`src/rtl/cmos_capture.sv`:
```
// cmos_capture: CMOS sensor front end. Drops the first SKIP_FRAMES frames
// after reset, packs byte pairs into RGB565 pixels, clips each frame to
// H_ACTIVE x V_ACTIVE and presents the pixels on a one-entry valid/ready register.
// Latency: the second byte of a pair, sampled at edge N, shows as pix_valid after edge N+2.
// Backpressure: a new pixel that meets a held, unaccepted pixel is dropped and sets sticky ovf.
// Ports:
//   CLK, RST                     pixel clock, synchronous active-high reset
//   cmos_vsyn/href/data          raw sensor pins (vsyn high = vertical blank)
//   pix_data/valid/ready         RGB565 pixel stream, first byte of a pair = [15:8]
//   pix_sof / pix_eol            pixel markers for x=0,y=0 and x=H_ACTIVE-1
//   frame_done, frame_cnt        end-of-captured-frame pulse and 8-bit wrapping counter
//   ovf, line_err                sticky: pixel lost to backpressure / odd byte count on a line
module cmos_capture #(
  parameter int H_ACTIVE    = 640,
  parameter int V_ACTIVE    = 480,
  parameter int SKIP_FRAMES = 10
) (
  input  logic        CLK,
  input  logic        RST,
  input  logic        cmos_vsyn,
  input  logic        cmos_href,
  input  logic [7:0]  cmos_data,
  output logic [15:0] pix_data,
  output logic        pix_valid,
  input  logic        pix_ready,
  output logic        pix_sof,
  output logic        pix_eol,
  output logic        frame_done,
  output logic [7:0]  frame_cnt,
  output logic        ovf,
  output logic        line_err
);

  localparam int XW = $clog2(H_ACTIVE + 1);
  localparam int YW = $clog2(V_ACTIVE + 1);
  localparam int SW = $clog2(SKIP_FRAMES + 2);

  localparam logic [XW-1:0] X_MAX  = XW'(H_ACTIVE);
  localparam logic [XW-1:0] X_LAST = XW'(H_ACTIVE - 1);
  localparam logic [YW-1:0] Y_MAX  = YW'(V_ACTIVE);
  localparam logic [SW-1:0] SKIP_N = SW'(SKIP_FRAMES);

  typedef enum logic [1:0] {
    ST_IDLE,
    ST_SKIP,
    ST_WAIT,
    ST_ACTIVE
  } state_t;

  // Input registers (d1) and the edge-detect history (d2).
  logic       vsyn_d1_q, vsyn_d2_q, href_d1_q, href_d2_q;
  logic [7:0] data_d1_q;

  state_t          state_q, state_d;
  logic [SW-1:0]   skip_q, skip_d;
  logic            phase_q, phase_d;
  logic [7:0]      hi_q, hi_d;
  logic [XW-1:0]   x_q, x_d;
  logic [YW-1:0]   y_q, y_d;

  // Formed-pixel stage between packing and the output register.
  logic            frm_vld_q, frm_vld_d;
  logic [15:0]     frm_dat_q, frm_dat_d;
  logic            frm_sof_q, frm_sof_d;
  logic            frm_eol_q, frm_eol_d;

  // Output register and status.
  logic            out_vld_q, out_vld_d;
  logic [15:0]     out_dat_q, out_dat_d;
  logic            out_sof_q, out_sof_d;
  logic            out_eol_q, out_eol_d;
  logic            done_q, done_d;
  logic [7:0]      fcnt_q, fcnt_d;
  logic            ovf_q, ovf_d;
  logic            lerr_q, lerr_d;

  logic vs_rise, vs_fall, hr_fall;

  assign vs_rise = vsyn_d1_q & ~vsyn_d2_q;
  assign vs_fall = ~vsyn_d1_q & vsyn_d2_q;
  assign hr_fall = ~href_d1_q & href_d2_q;

  // Frame FSM, byte packing and window bookkeeping.
  always_comb begin
    state_d   = state_q;
    skip_d    = skip_q;
    phase_d   = phase_q;
    hi_d      = hi_q;
    x_d       = x_q;
    y_d       = y_q;
    frm_vld_d = 1'b0;
    frm_dat_d = frm_dat_q;
    frm_sof_d = frm_sof_q;
    frm_eol_d = frm_eol_q;
    done_d    = 1'b0;
    fcnt_d    = fcnt_q;
    lerr_d    = lerr_q;

    case (state_q)
      ST_IDLE: begin
        // The first vsync edge only aligns us to a frame boundary; it is not counted.
        if (vs_rise) begin
          skip_d  = '0;
          state_d = (SKIP_FRAMES == 0) ? ST_WAIT : ST_SKIP;
        end
      end
      ST_SKIP: begin
        if (vs_rise) begin
          skip_d = skip_q + SW'(1);
          if (skip_q + SW'(1) == SKIP_N) state_d = ST_WAIT;
        end
      end
      ST_WAIT: begin
        if (vs_fall) begin
          state_d = ST_ACTIVE;
          x_d     = '0;
          y_d     = '0;
          phase_d = 1'b0;
        end
      end
      ST_ACTIVE: begin
        if (vs_rise) begin
          // Any partial line is abandoned at the frame boundary.
          state_d = ST_WAIT;
          done_d  = 1'b1;
          fcnt_d  = fcnt_q + 8'd1;
          phase_d = 1'b0;
        end else if (hr_fall) begin
          phase_d = 1'b0;
          if (phase_q) lerr_d = 1'b1;
          // A line that formed no pixel does not advance y.
          if (x_q != '0) begin
            x_d = '0;
            if (y_q < Y_MAX) y_d = y_q + YW'(1);
          end
        end else if (href_d1_q) begin
          if (!phase_q) begin
            hi_d    = data_d1_q;
            phase_d = 1'b1;
          end else begin
            phase_d   = 1'b0;
            frm_vld_d = (x_q < X_MAX) && (y_q < Y_MAX);
            frm_dat_d = {hi_q, data_d1_q};
            frm_sof_d = (x_q == '0) && (y_q == '0);
            frm_eol_d = (x_q == X_LAST);
            if (x_q < X_MAX) x_d = x_q + XW'(1);
          end
        end
      end
      default: state_d = ST_IDLE;
    endcase
  end

  // One-entry output register; it drains in any FSM state.
  always_comb begin
    out_vld_d = out_vld_q;
    out_dat_d = out_dat_q;
    out_sof_d = out_sof_q;
    out_eol_d = out_eol_q;
    ovf_d     = ovf_q;

    if (out_vld_q && pix_ready) out_vld_d = 1'b0;

    if (frm_vld_q) begin
      if (!out_vld_q || pix_ready) begin
        out_vld_d = 1'b1;
        out_dat_d = frm_dat_q;
        out_sof_d = frm_sof_q;
        out_eol_d = frm_eol_q;
      end else begin
        ovf_d = 1'b1;
      end
    end
  end

  always_ff @(posedge CLK) begin
    if (RST) begin
      vsyn_d1_q <= 1'b0;
      vsyn_d2_q <= 1'b0;
      href_d1_q <= 1'b0;
      href_d2_q <= 1'b0;
      data_d1_q <= '0;
      state_q   <= ST_IDLE;
      skip_q    <= '0;
      phase_q   <= 1'b0;
      hi_q      <= '0;
      x_q       <= '0;
      y_q       <= '0;
      frm_vld_q <= 1'b0;
      frm_dat_q <= '0;
      frm_sof_q <= 1'b0;
      frm_eol_q <= 1'b0;
      out_vld_q <= 1'b0;
      out_dat_q <= '0;
      out_sof_q <= 1'b0;
      out_eol_q <= 1'b0;
      done_q    <= 1'b0;
      fcnt_q    <= '0;
      ovf_q     <= 1'b0;
      lerr_q    <= 1'b0;
    end else begin
      vsyn_d1_q <= cmos_vsyn;
      vsyn_d2_q <= vsyn_d1_q;
      href_d1_q <= cmos_href;
      href_d2_q <= href_d1_q;
      data_d1_q <= cmos_data;
      state_q   <= state_d;
      skip_q    <= skip_d;
      phase_q   <= phase_d;
      hi_q      <= hi_d;
      x_q       <= x_d;
      y_q       <= y_d;
      frm_vld_q <= frm_vld_d;
      frm_dat_q <= frm_dat_d;
      frm_sof_q <= frm_sof_d;
      frm_eol_q <= frm_eol_d;
      out_vld_q <= out_vld_d;
      out_dat_q <= out_dat_d;
      out_sof_q <= out_sof_d;
      out_eol_q <= out_eol_d;
      done_q    <= done_d;
      fcnt_q    <= fcnt_d;
      ovf_q     <= ovf_d;
      lerr_q    <= lerr_d;
    end
  end

  assign pix_data   = out_dat_q;
  assign pix_valid  = out_vld_q;
  assign pix_sof    = out_vld_q & out_sof_q;
  assign pix_eol    = out_vld_q & out_eol_q;
  assign frame_done = done_q;
  assign frame_cnt  = fcnt_q;
  assign ovf        = ovf_q;
  assign line_err   = lerr_q;

endmodule

```
`config.mk`:
```
export PLATFORM = asap7
export DESIGN_NAME = cmos_capture
export DESIGN_NICKNAME = d
export VERILOG_FILES = /design/src/rtl/cmos_capture.sv
export SDC_FILE = /design/constraint.sdc
export NUM_CORES = 1
export LEC_CHECK = 0
export BUFFER_PORTS_ARGS = -buffer_cell BUFx2_ASAP7_75t_R
export CORE_UTILIZATION = 35
export CORNER = BC
export DETAILED_ROUTE_END_ITERATION = 16
export RECOVER_POWER = 50
export SLEW_MARGIN = 20
export SYNTH_ARGS = -nofsm -noshare
export SYNTH_HDL_FRONTEND = slang
export SYNTH_SLANG_ARGS = --single-unit
```
`constraint.sdc`:
```
# times in ps, capacitances in fF
create_clock -name CLK -period 240 [get_ports CLK]
set_clock_uncertainty 20 [all_clocks]
set_input_delay 12 -clock CLK [delete_from_list [all_inputs] [get_ports CLK]]
set_output_delay 12 -clock CLK [all_outputs]
set_load 0.5 [all_outputs]
```
### Word-level counts from Yosys, hierarchy flattened

Cells that the tools add are included.

* reductions and logical operators: 24
* add/subtract/negate cells: 4
* equality and inequality tests: 19
* mux-type cells: 33
* $lt $le $gt $ge: 2
* bitwise logic cells: 13

Operators with widths (count)
* two-way mux 10 bit: 7
* two-way mux 9 bit: 5
* case mux 10 bit (2 select lines): 1
* != test 2 bit, second input constant: 9
* case mux 9 bit (2 select lines): 1
* AND reduction 5 bit: 3
* != test 3 bit, second input constant: 4
* adder 10 x 1 -> 10 bit, second input constant: 1
* equality test 10 bit, second input constant: 1
* logical NOT 10 bit: 1
* < comparator 10 bit, second input constant: 1
* two-way mux 2 bit: 5
* nonzero test 10 bit: 1
* adder 9 x 1 -> 9 bit, second input constant: 1
* logical NOT 9 bit: 1
* < comparator 9 bit, second input constant: 1
* two-way mux 1 bit: 9
* adder 8 x 1 -> 8 bit, second input constant: 1
* two-way mux 4 bit: 2
* NOT 1 bit: 8
* case mux 2 bit (4 select lines): 1
* case mux 4 bit (2 select lines): 1
* AND reduction 7 bit: 1
* AND reduction 2 bit: 3
* other kinds (17): 26

* bits of input ports: 13
* register bits: 95
* output and inout port bits: 30

### Longest topological paths before layout

Gate-level depths: netlist of the first run.

* depth after elaboration: 7
* mapped depth: 9

### Worst setup path after synthesis of the first run

No wires, ideal clock.

* kind: register -> register
* start point: register vsyn_d1_q
* end point: register frm_dat_q[3]
* setup time: 15.2 ps
* path slack: 25.1 ps
* cell stages (with the launch flop): 10
* period minus slack after synthesis: 214.9 ps
* required time: 204.8 ps
* arrival time: 179.7 ps
* path through: DFFHQNx1 -> BUFx4f -> INVx4 -> AO21x1 -> BUFx3 -> OR3x1 -> BUFx3 -> BUFx6f -> NAND2x1 -> OA211x2

* word-level cells in the longest chain between the ends: 3

RTL lines
* from (decl): line 51 `logic vsyn_d1_q, vsyn_d2_q, href_d1_q, href_d2_q;`
* from (signal assigned): line 202 `vsyn_d1_q <= cmos_vsyn;`
* bitwise AND 1 bit: line 79 `assign vs_rise = vsyn_d1_q & ~vsyn_d2_q;`
* NOT 1 bit (no line)
* AND reduction 5 bit (no line)
* to (signal assigned): line 214 `frm_dat_q <= frm_dat_d;`
* to (decl): line 63 `logic [15:0] frm_dat_q, frm_dat_d;`

Every way passes these cells.
A chain may end at the register's enable or synchronous reset.

### Worst setup path in the final report of the first run

* start point: register state_q[0]
* end point: register frm_dat_q[3]

* word-level cells in the longest chain between the ends: 2

RTL lines
* from (decl): line 54 `state_t state_q, state_d;`
* from (signal assigned): line 207 `state_q <= state_d;`
* equality test 2 bit: line 99 `case (state_q)`
* AND reduction 5 bit (no line)

Every way passes these cells.

==> out/metrics.cfg, run 1 <==
[final_layout]
area_growth_pct=18.92
drive_gt1_frac=0.4059
layout.nets=582
mostFrequentLayoutCell=BUFx2
utilization=0.4266
final_cell_mix=102 x BUFx2, 95 x DFFHQNx1, 68 x INVx1
nFillCells=835
fin_cells=670
antennaDiodeCount=0

[critical_path]
setup.worst_path.end_class=register
cp-start-kind=register
cp.required_ps=261
worstPathMaxFanout=16
crit_type=register to register
critPathArrivalTime_ps=242

[sta]
relSlewSlack=0.5127
timing.fmax_ghz=4.524
finalSetupViolations=0
finalCritPeriodShare=0.9210
rsz0062_at_grt=no
hold_viol=0
fin_crit_ps=221.0
maxSlewViolCount=0
tightest_slew_ps=155.9
whs_ps=6.425
setup_tns_ps=0

[global_routing]
grt_usage=0.05829
first_global_vias=4008
grt_pass1_wl_um=1772
grt_max_degree=70
overflow=0

[pwr]
p_sw_mw=0.2495
clockPowerShare=0.382
pwr-share-seq=0.562
cellPowerDensity_nw_per_um2=14670
internal_power_mw=0.8187
p_sw_frac=0.2335
vdd_drop_max_uv=4447
p_comb_frac=0.056
p_leak_nw=47.89

[routing]
wl_per_cell_um=1.579
avgViaCountPerCell=6.304
dr.pass1.iters=5
drc_errors=0
postRouteAntennaNets=0
vias=4224
wirelength_um=1058
drtIter0Drc=102

[synth]
synth_area_um2=61.25
ys_warn_count=1
ys_seq_area_frac=0.4523
synth_top_cell_area_share=0.4523
synth_top_cell_by_area=DFFHQNx1
synthCells=466
async_flop_share=0
synth.area.top_cells=DFFHQNx1 45%, OA211x2 9.5%, NAND2x1 5.9%, INVx1 4.9%, NOR2x1 3.4%
ys_types=34
synth-seq-cells=95
synth_nets=479
avgSynthCellArea_um2=0.1314
synth_ff_type=DFFHQNx1

[clock_network]
clock_sinks=95
cts_inserted_buffers=9
clk_pin_slew_ps=21
post-cts-setup-buffers=0
tritoncts=built
root_buffer=BUFx4
clk_latency_ps=50
clock_path_buffers=2
h-tree-depth=3

[die]
rows=48
die-width_um=15.23
die_area_um2=231.9
die_y_um=15.23
start_util=0.3587
io_pins=43
coreArea_um2=170.8

[placed_design]
dp_hpwl_um=736.5
gp_congestion=0.5307
placed_cells_incl_taps=597
io_buffers=42

[min_path]
hold_class=input pin to register

[outcome]
status=finished clean

[job]
drv_cap=0

path summary, 6_finish.rpt:
kind,start,endpoint,slack [ps],cells past startpoint
worst max-delay path,state_q[0],frm_dat_q[3],19,6
worst min-delay path,pix_ready,ovf,6,7
worst max register to register,state_q[0],frm_dat_q[3],19,6
worst min register to register,href_d1_q,href_d2_q,17,1
critical path: stages (launching register included):
cell and delay (ps):
DFFHQNx1 53, OR2x2 29, AO21x1 25, OR3x1 25, BUFx3 25, NAND2x1 11
OA211x2 20
sequential cells by signal, summed over array words and instances (netlist names), 2 cells and up:
signal	count
hi_q	8
state_q	2
data_d1_q	8
frm_dat_q	16
y_q	9
frame_cnt	8
skip_q	4
x_q	10
pix_data	16
Yosys cell counts, types with 8 or more instances:
master,count
OR4x1,9
BUFx2,15
OR3x1,22
INVx1,68
OA21x2,9
AOI21x1,11
AO21x1,17
NOR2x1,24
DFFHQNx1,95
AO32x1,8
OA211x2,50
NAND2x1,41
AND2x2,20
OAI21x1,8
AND3x1,15
cell type report:
cell class / count / area [um^2] / share of cell area
clock buffer: 12 / 1.662 / 0.02282
clock inverter: 4 / 0.5978 / 0.008207
inverter: 70 / 3.135 / 0.04303
multi-input combinational: 274 / 28.01 / 0.3845
sequential: 95 / 27.70 / 0.3803
tap: 96 / 2.799 / 0.03843
timing repair buffer: 119 / 8.938 / 0.1227
repair_timing:
| action | in CTS | in global routing |
|---|---|---|
| hold buffers | 57 | 0 |
| hold endpoints to repair | 28 | 0 |
| resized for setup | 0 | 0 |
cells by family after synthesis:
group / after synthesis / synth area share
XOR/XNOR: 4 / 0.01047
buffers and inverters: 97 / 0.09045
flip-flops: 95 / 0.4523
AND/OR/NAND/NOR: 153 / 0.2273
AO/OA/AOI/OAI: 116 / 0.2173
adder cells (fa/ha/maj): 1 / 0.002142
power groups by stage:
stage	combinational [mW]	clock (mW)	sequential (mW)
final	0.0598	0.408	0.600
after global routing	0.0628	0.432	0.600
after CTS	0.0602	0.415	0.600
after detailed placement	0.0408	0	0.625
after global placement	0.0408	0	0.625
after floorplan	0.0374	0	0.622
metal layers:
metal | routed length, um | GRT usage | part of all wire | vias to the layer above
M7 | 0 | 0 | 0 | -
M3 | 500 | 0.1115 | 0.47 | 157
M4 | 80 | 0.02267 | 0.076 | 27
M6 | 0 | 0 | 0 | 0
M5 | 27 | 0.01787 | 0.026 | 0
M2 | 450 | 0.1330 | 0.43 | 2236
M1 | - | - | - | 1804
through the flow:
| stage | worst slack (ps) | power, mW | instance area (um^2) |
|---|---|---|---|
| floorplan | 25.12 | 0.6592 | 61.25 |
| global placement | 20.91 | 0.6653 | 66.51 |
| detailed placement | 19.12 | 0.6654 | 66.51 |
| CTS | 21.48 | 1.076 | 72.93 |
| global route | 11.74 | 1.096 | 72.84 |
| finish | 18.97 | 1.068 | 72.84 |
Power figures use the tool's default switching activity.
==> run 2: changes to the inputs <==
--- a/config.mk
+++ b/config.mk
@@ -6,9 +6,10 @@
 export NUM_CORES = 1
 export LEC_CHECK = 0
 export BUFFER_PORTS_ARGS = -buffer_cell BUFx2_ASAP7_75t_R
-export CORE_UTILIZATION = 35
+export CORE_UTILIZATION = 59
 export CORNER = BC
 export DETAILED_ROUTE_END_ITERATION = 16
+export PLACE_DENSITY = 0.81
 export RECOVER_POWER = 50
 export SLEW_MARGIN = 20
 export SYNTH_ARGS = -nofsm -noshare
==> out/metrics.cfg, run 2 (synthesis gave the netlist of run 1 again) <==
[outcome]
status=finished clean

[pwr]
pwr-share-seq=0.608  ; +0.046
p_comb_frac=0.062  ; +0.006
p_sw_mw=0.2491  ; -0.16%
cellPowerDensity_nw_per_um2=13790  ; -6.0%
vdd_drop_max_uv=6563  ; +48%
clockPowerShare=0.330  ; -0.052
internal_power_mw=0.7399  ; -9.6%
p_sw_frac=0.2518  ; +0.01830
p_leak_nw=47.19  ; -1.5%

[global_routing]
grt_max_degree=55  ; -21%
first_global_vias=4161  ; +3.8%
overflow=0  ; unchanged
grt_pass1_wl_um=1805  ; +1.9%
grt_usage=0.09057  ; +0.03228

[placed_design]
dp_hpwl_um=707.6  ; -3.9%
gp_congestion=0.5769  ; +8.7%
post-place-ws_ps=11.87  ; -7.242 ps
io_buffers=42  ; unchanged

[final_layout]
antennaDiodeCount=0  ; unchanged
final_cell_mix=114 x BUFx2, 95 x DFFHQNx1, 68 x INVx1
multi_input_area_um2=28.01  ; unchanged
layout.nets=583  ; +0.17%
drive_gt1_frac=0.4070  ; +0.001033
utilization=0.7072  ; +0.2806
area_growth_pct=17.09
nFillCells=506  ; -39%
mostFrequentLayoutCell=BUFx2
seqCellArea_um2=27.70  ; unchanged

[routing]
wl_per_cell_um=1.646  ; +4.2%
avgViaCountPerCell=6.824  ; +8.2%
vias=4429  ; +4.9%
postRouteAntennaNets=0  ; unchanged
drtIter0Drc=134  ; +31%
dr.pass1.iters=4  ; -1
wirelength_um=1068  ; +0.95%
drc_errors=0  ; unchanged

[sta]
whs_ps=4.018  ; -2.407 ps
setup_tns_ps=0  ; unchanged
setup_ws_ps=7.672  ; -11.30 ps
tightest_slew_ps=119.5  ; -36.40 ps
fin_crit_ps=232.3  ; +11.30 ps
relSlewSlack=0.6264  ; +0.1138
hold_viol=0  ; unchanged
finalCritPeriodShare=0.9680  ; +0.04708
rsz0062_at_grt=no
timing.fmax_ghz=4.304  ; -4.9%
maxSlewViolCount=0  ; unchanged
finalSetupViolations=0  ; unchanged

[clock_network]
clk_latency_ps=51  ; about the same
ctsHoldBuffers=57  ; unchanged
clk_pin_slew_ps=35  ; +13 ps
post-cts-setup-buffers=0  ; unchanged
ctsResizeCount=0  ; unchanged
h-tree-depth=3  ; unchanged
clock_sinks=95  ; unchanged
cts_inserted_buffers=9  ; unchanged
clock_path_buffers=2  ; unchanged
root_buffer=BUFx2
tritoncts=built

[critical_path]
crit_type=register to register
setup.worst_path.end_class=register
cp-start-kind=register
cp.required_ps=261  ; about the same
critPathArrivalTime_ps=253  ; +11 ps
worstPathMaxFanout=16  ; unchanged

[die]
die-width_um=12.19  ; -20%
coreArea_um2=101.4  ; -41%
start_util=0.6039  ; +0.2453
die_y_um=12.19  ; -20%
die_area_um2=148.5  ; -36%
rows=37  ; -23%
io_pins=43  ; unchanged

[job]
drv_cap=0  ; unchanged

[min_path]
hold_class=input pin to register

==> run 2: cell types whose count changed in the layout (fill, tap and decap cells not counted), moves of 2 or more <==
cell	delta
BUFx2	+12
BUFx4	-9
BUFx3	-2
INVx5	-2
INVx6	+2
==> run 2: final timing paths <==
path	from	endpoint	slack [ps]	cells after the start
setup / recovery	state_q[1]	frm_dat_q[0]	8	6
hold / removal	pix_ready	ovf	4	7
setup reg to reg	state_q[1]	frm_dat_q[0]	8	6
hold reg to reg	y_q[8]	y_q[8]	21	1
==> run 2: power by group through the flow <==
stage	logic [mW]	clock network (mW)	registers [mW]
2_1_floorplan	0.0374	0	0.622
3_3_place_gp	0.0404	0	0.624
3_5_place_dp	0.0408	0	0.624
4_1_cts	0.0604	0.331	0.601
5_1_grt	0.0639	0.348	0.602
6_report	0.0611	0.326	0.601
==> run 2: per-layer routing <==
| layer | GRT usage | wire, um | share of wire |
|---|---|---|---|
| M2 | 0.1945 | 401 | 0.38 |
| M5 | 0.02792 | 27 | 0.025 |
| M4 | 0.02833 | 102 | 0.096 |
| M3 | 0.1898 | 534 | 0.50 |
| M6 | 0 | 2 | 0.0019 |
| M7 | 0 | 0 | 0 |
==> run 2: worst max-delay path, stage by stage (launching register included) <==
cell	delay [ps]
DFFHQNx1	60
OR2x2	32
AO21x1	25
OR3x1	25
BUFx3	25
NAND2x1	11
OA211x2	20
==> run 2: layout make-up <==
type / instances / share of cell area
flip-flops and latches: 95 / 0.3863
clock buffers: 12 / 0.01504
repair buffers: 120 / 0.1252
multi-input cells: 274 / 0.3905
clock inverters: 4 / 0.009148
well taps: 74 / 0.03009
inverters: 70 / 0.04371
==> run 2: metrics by stage <==
step / instance area, um^2 / cells / total power [mW]
finish: 71.72 / 649 / 0.9890
global route: 71.72 / 649 / 1.014
CTS: 71.79 / 649 / 0.9926
floorplan: 61.25 / 466 / 0.6592
global placement: 65.90 / 576 / 0.6647
detailed placement: 65.90 / 576 / 0.6652
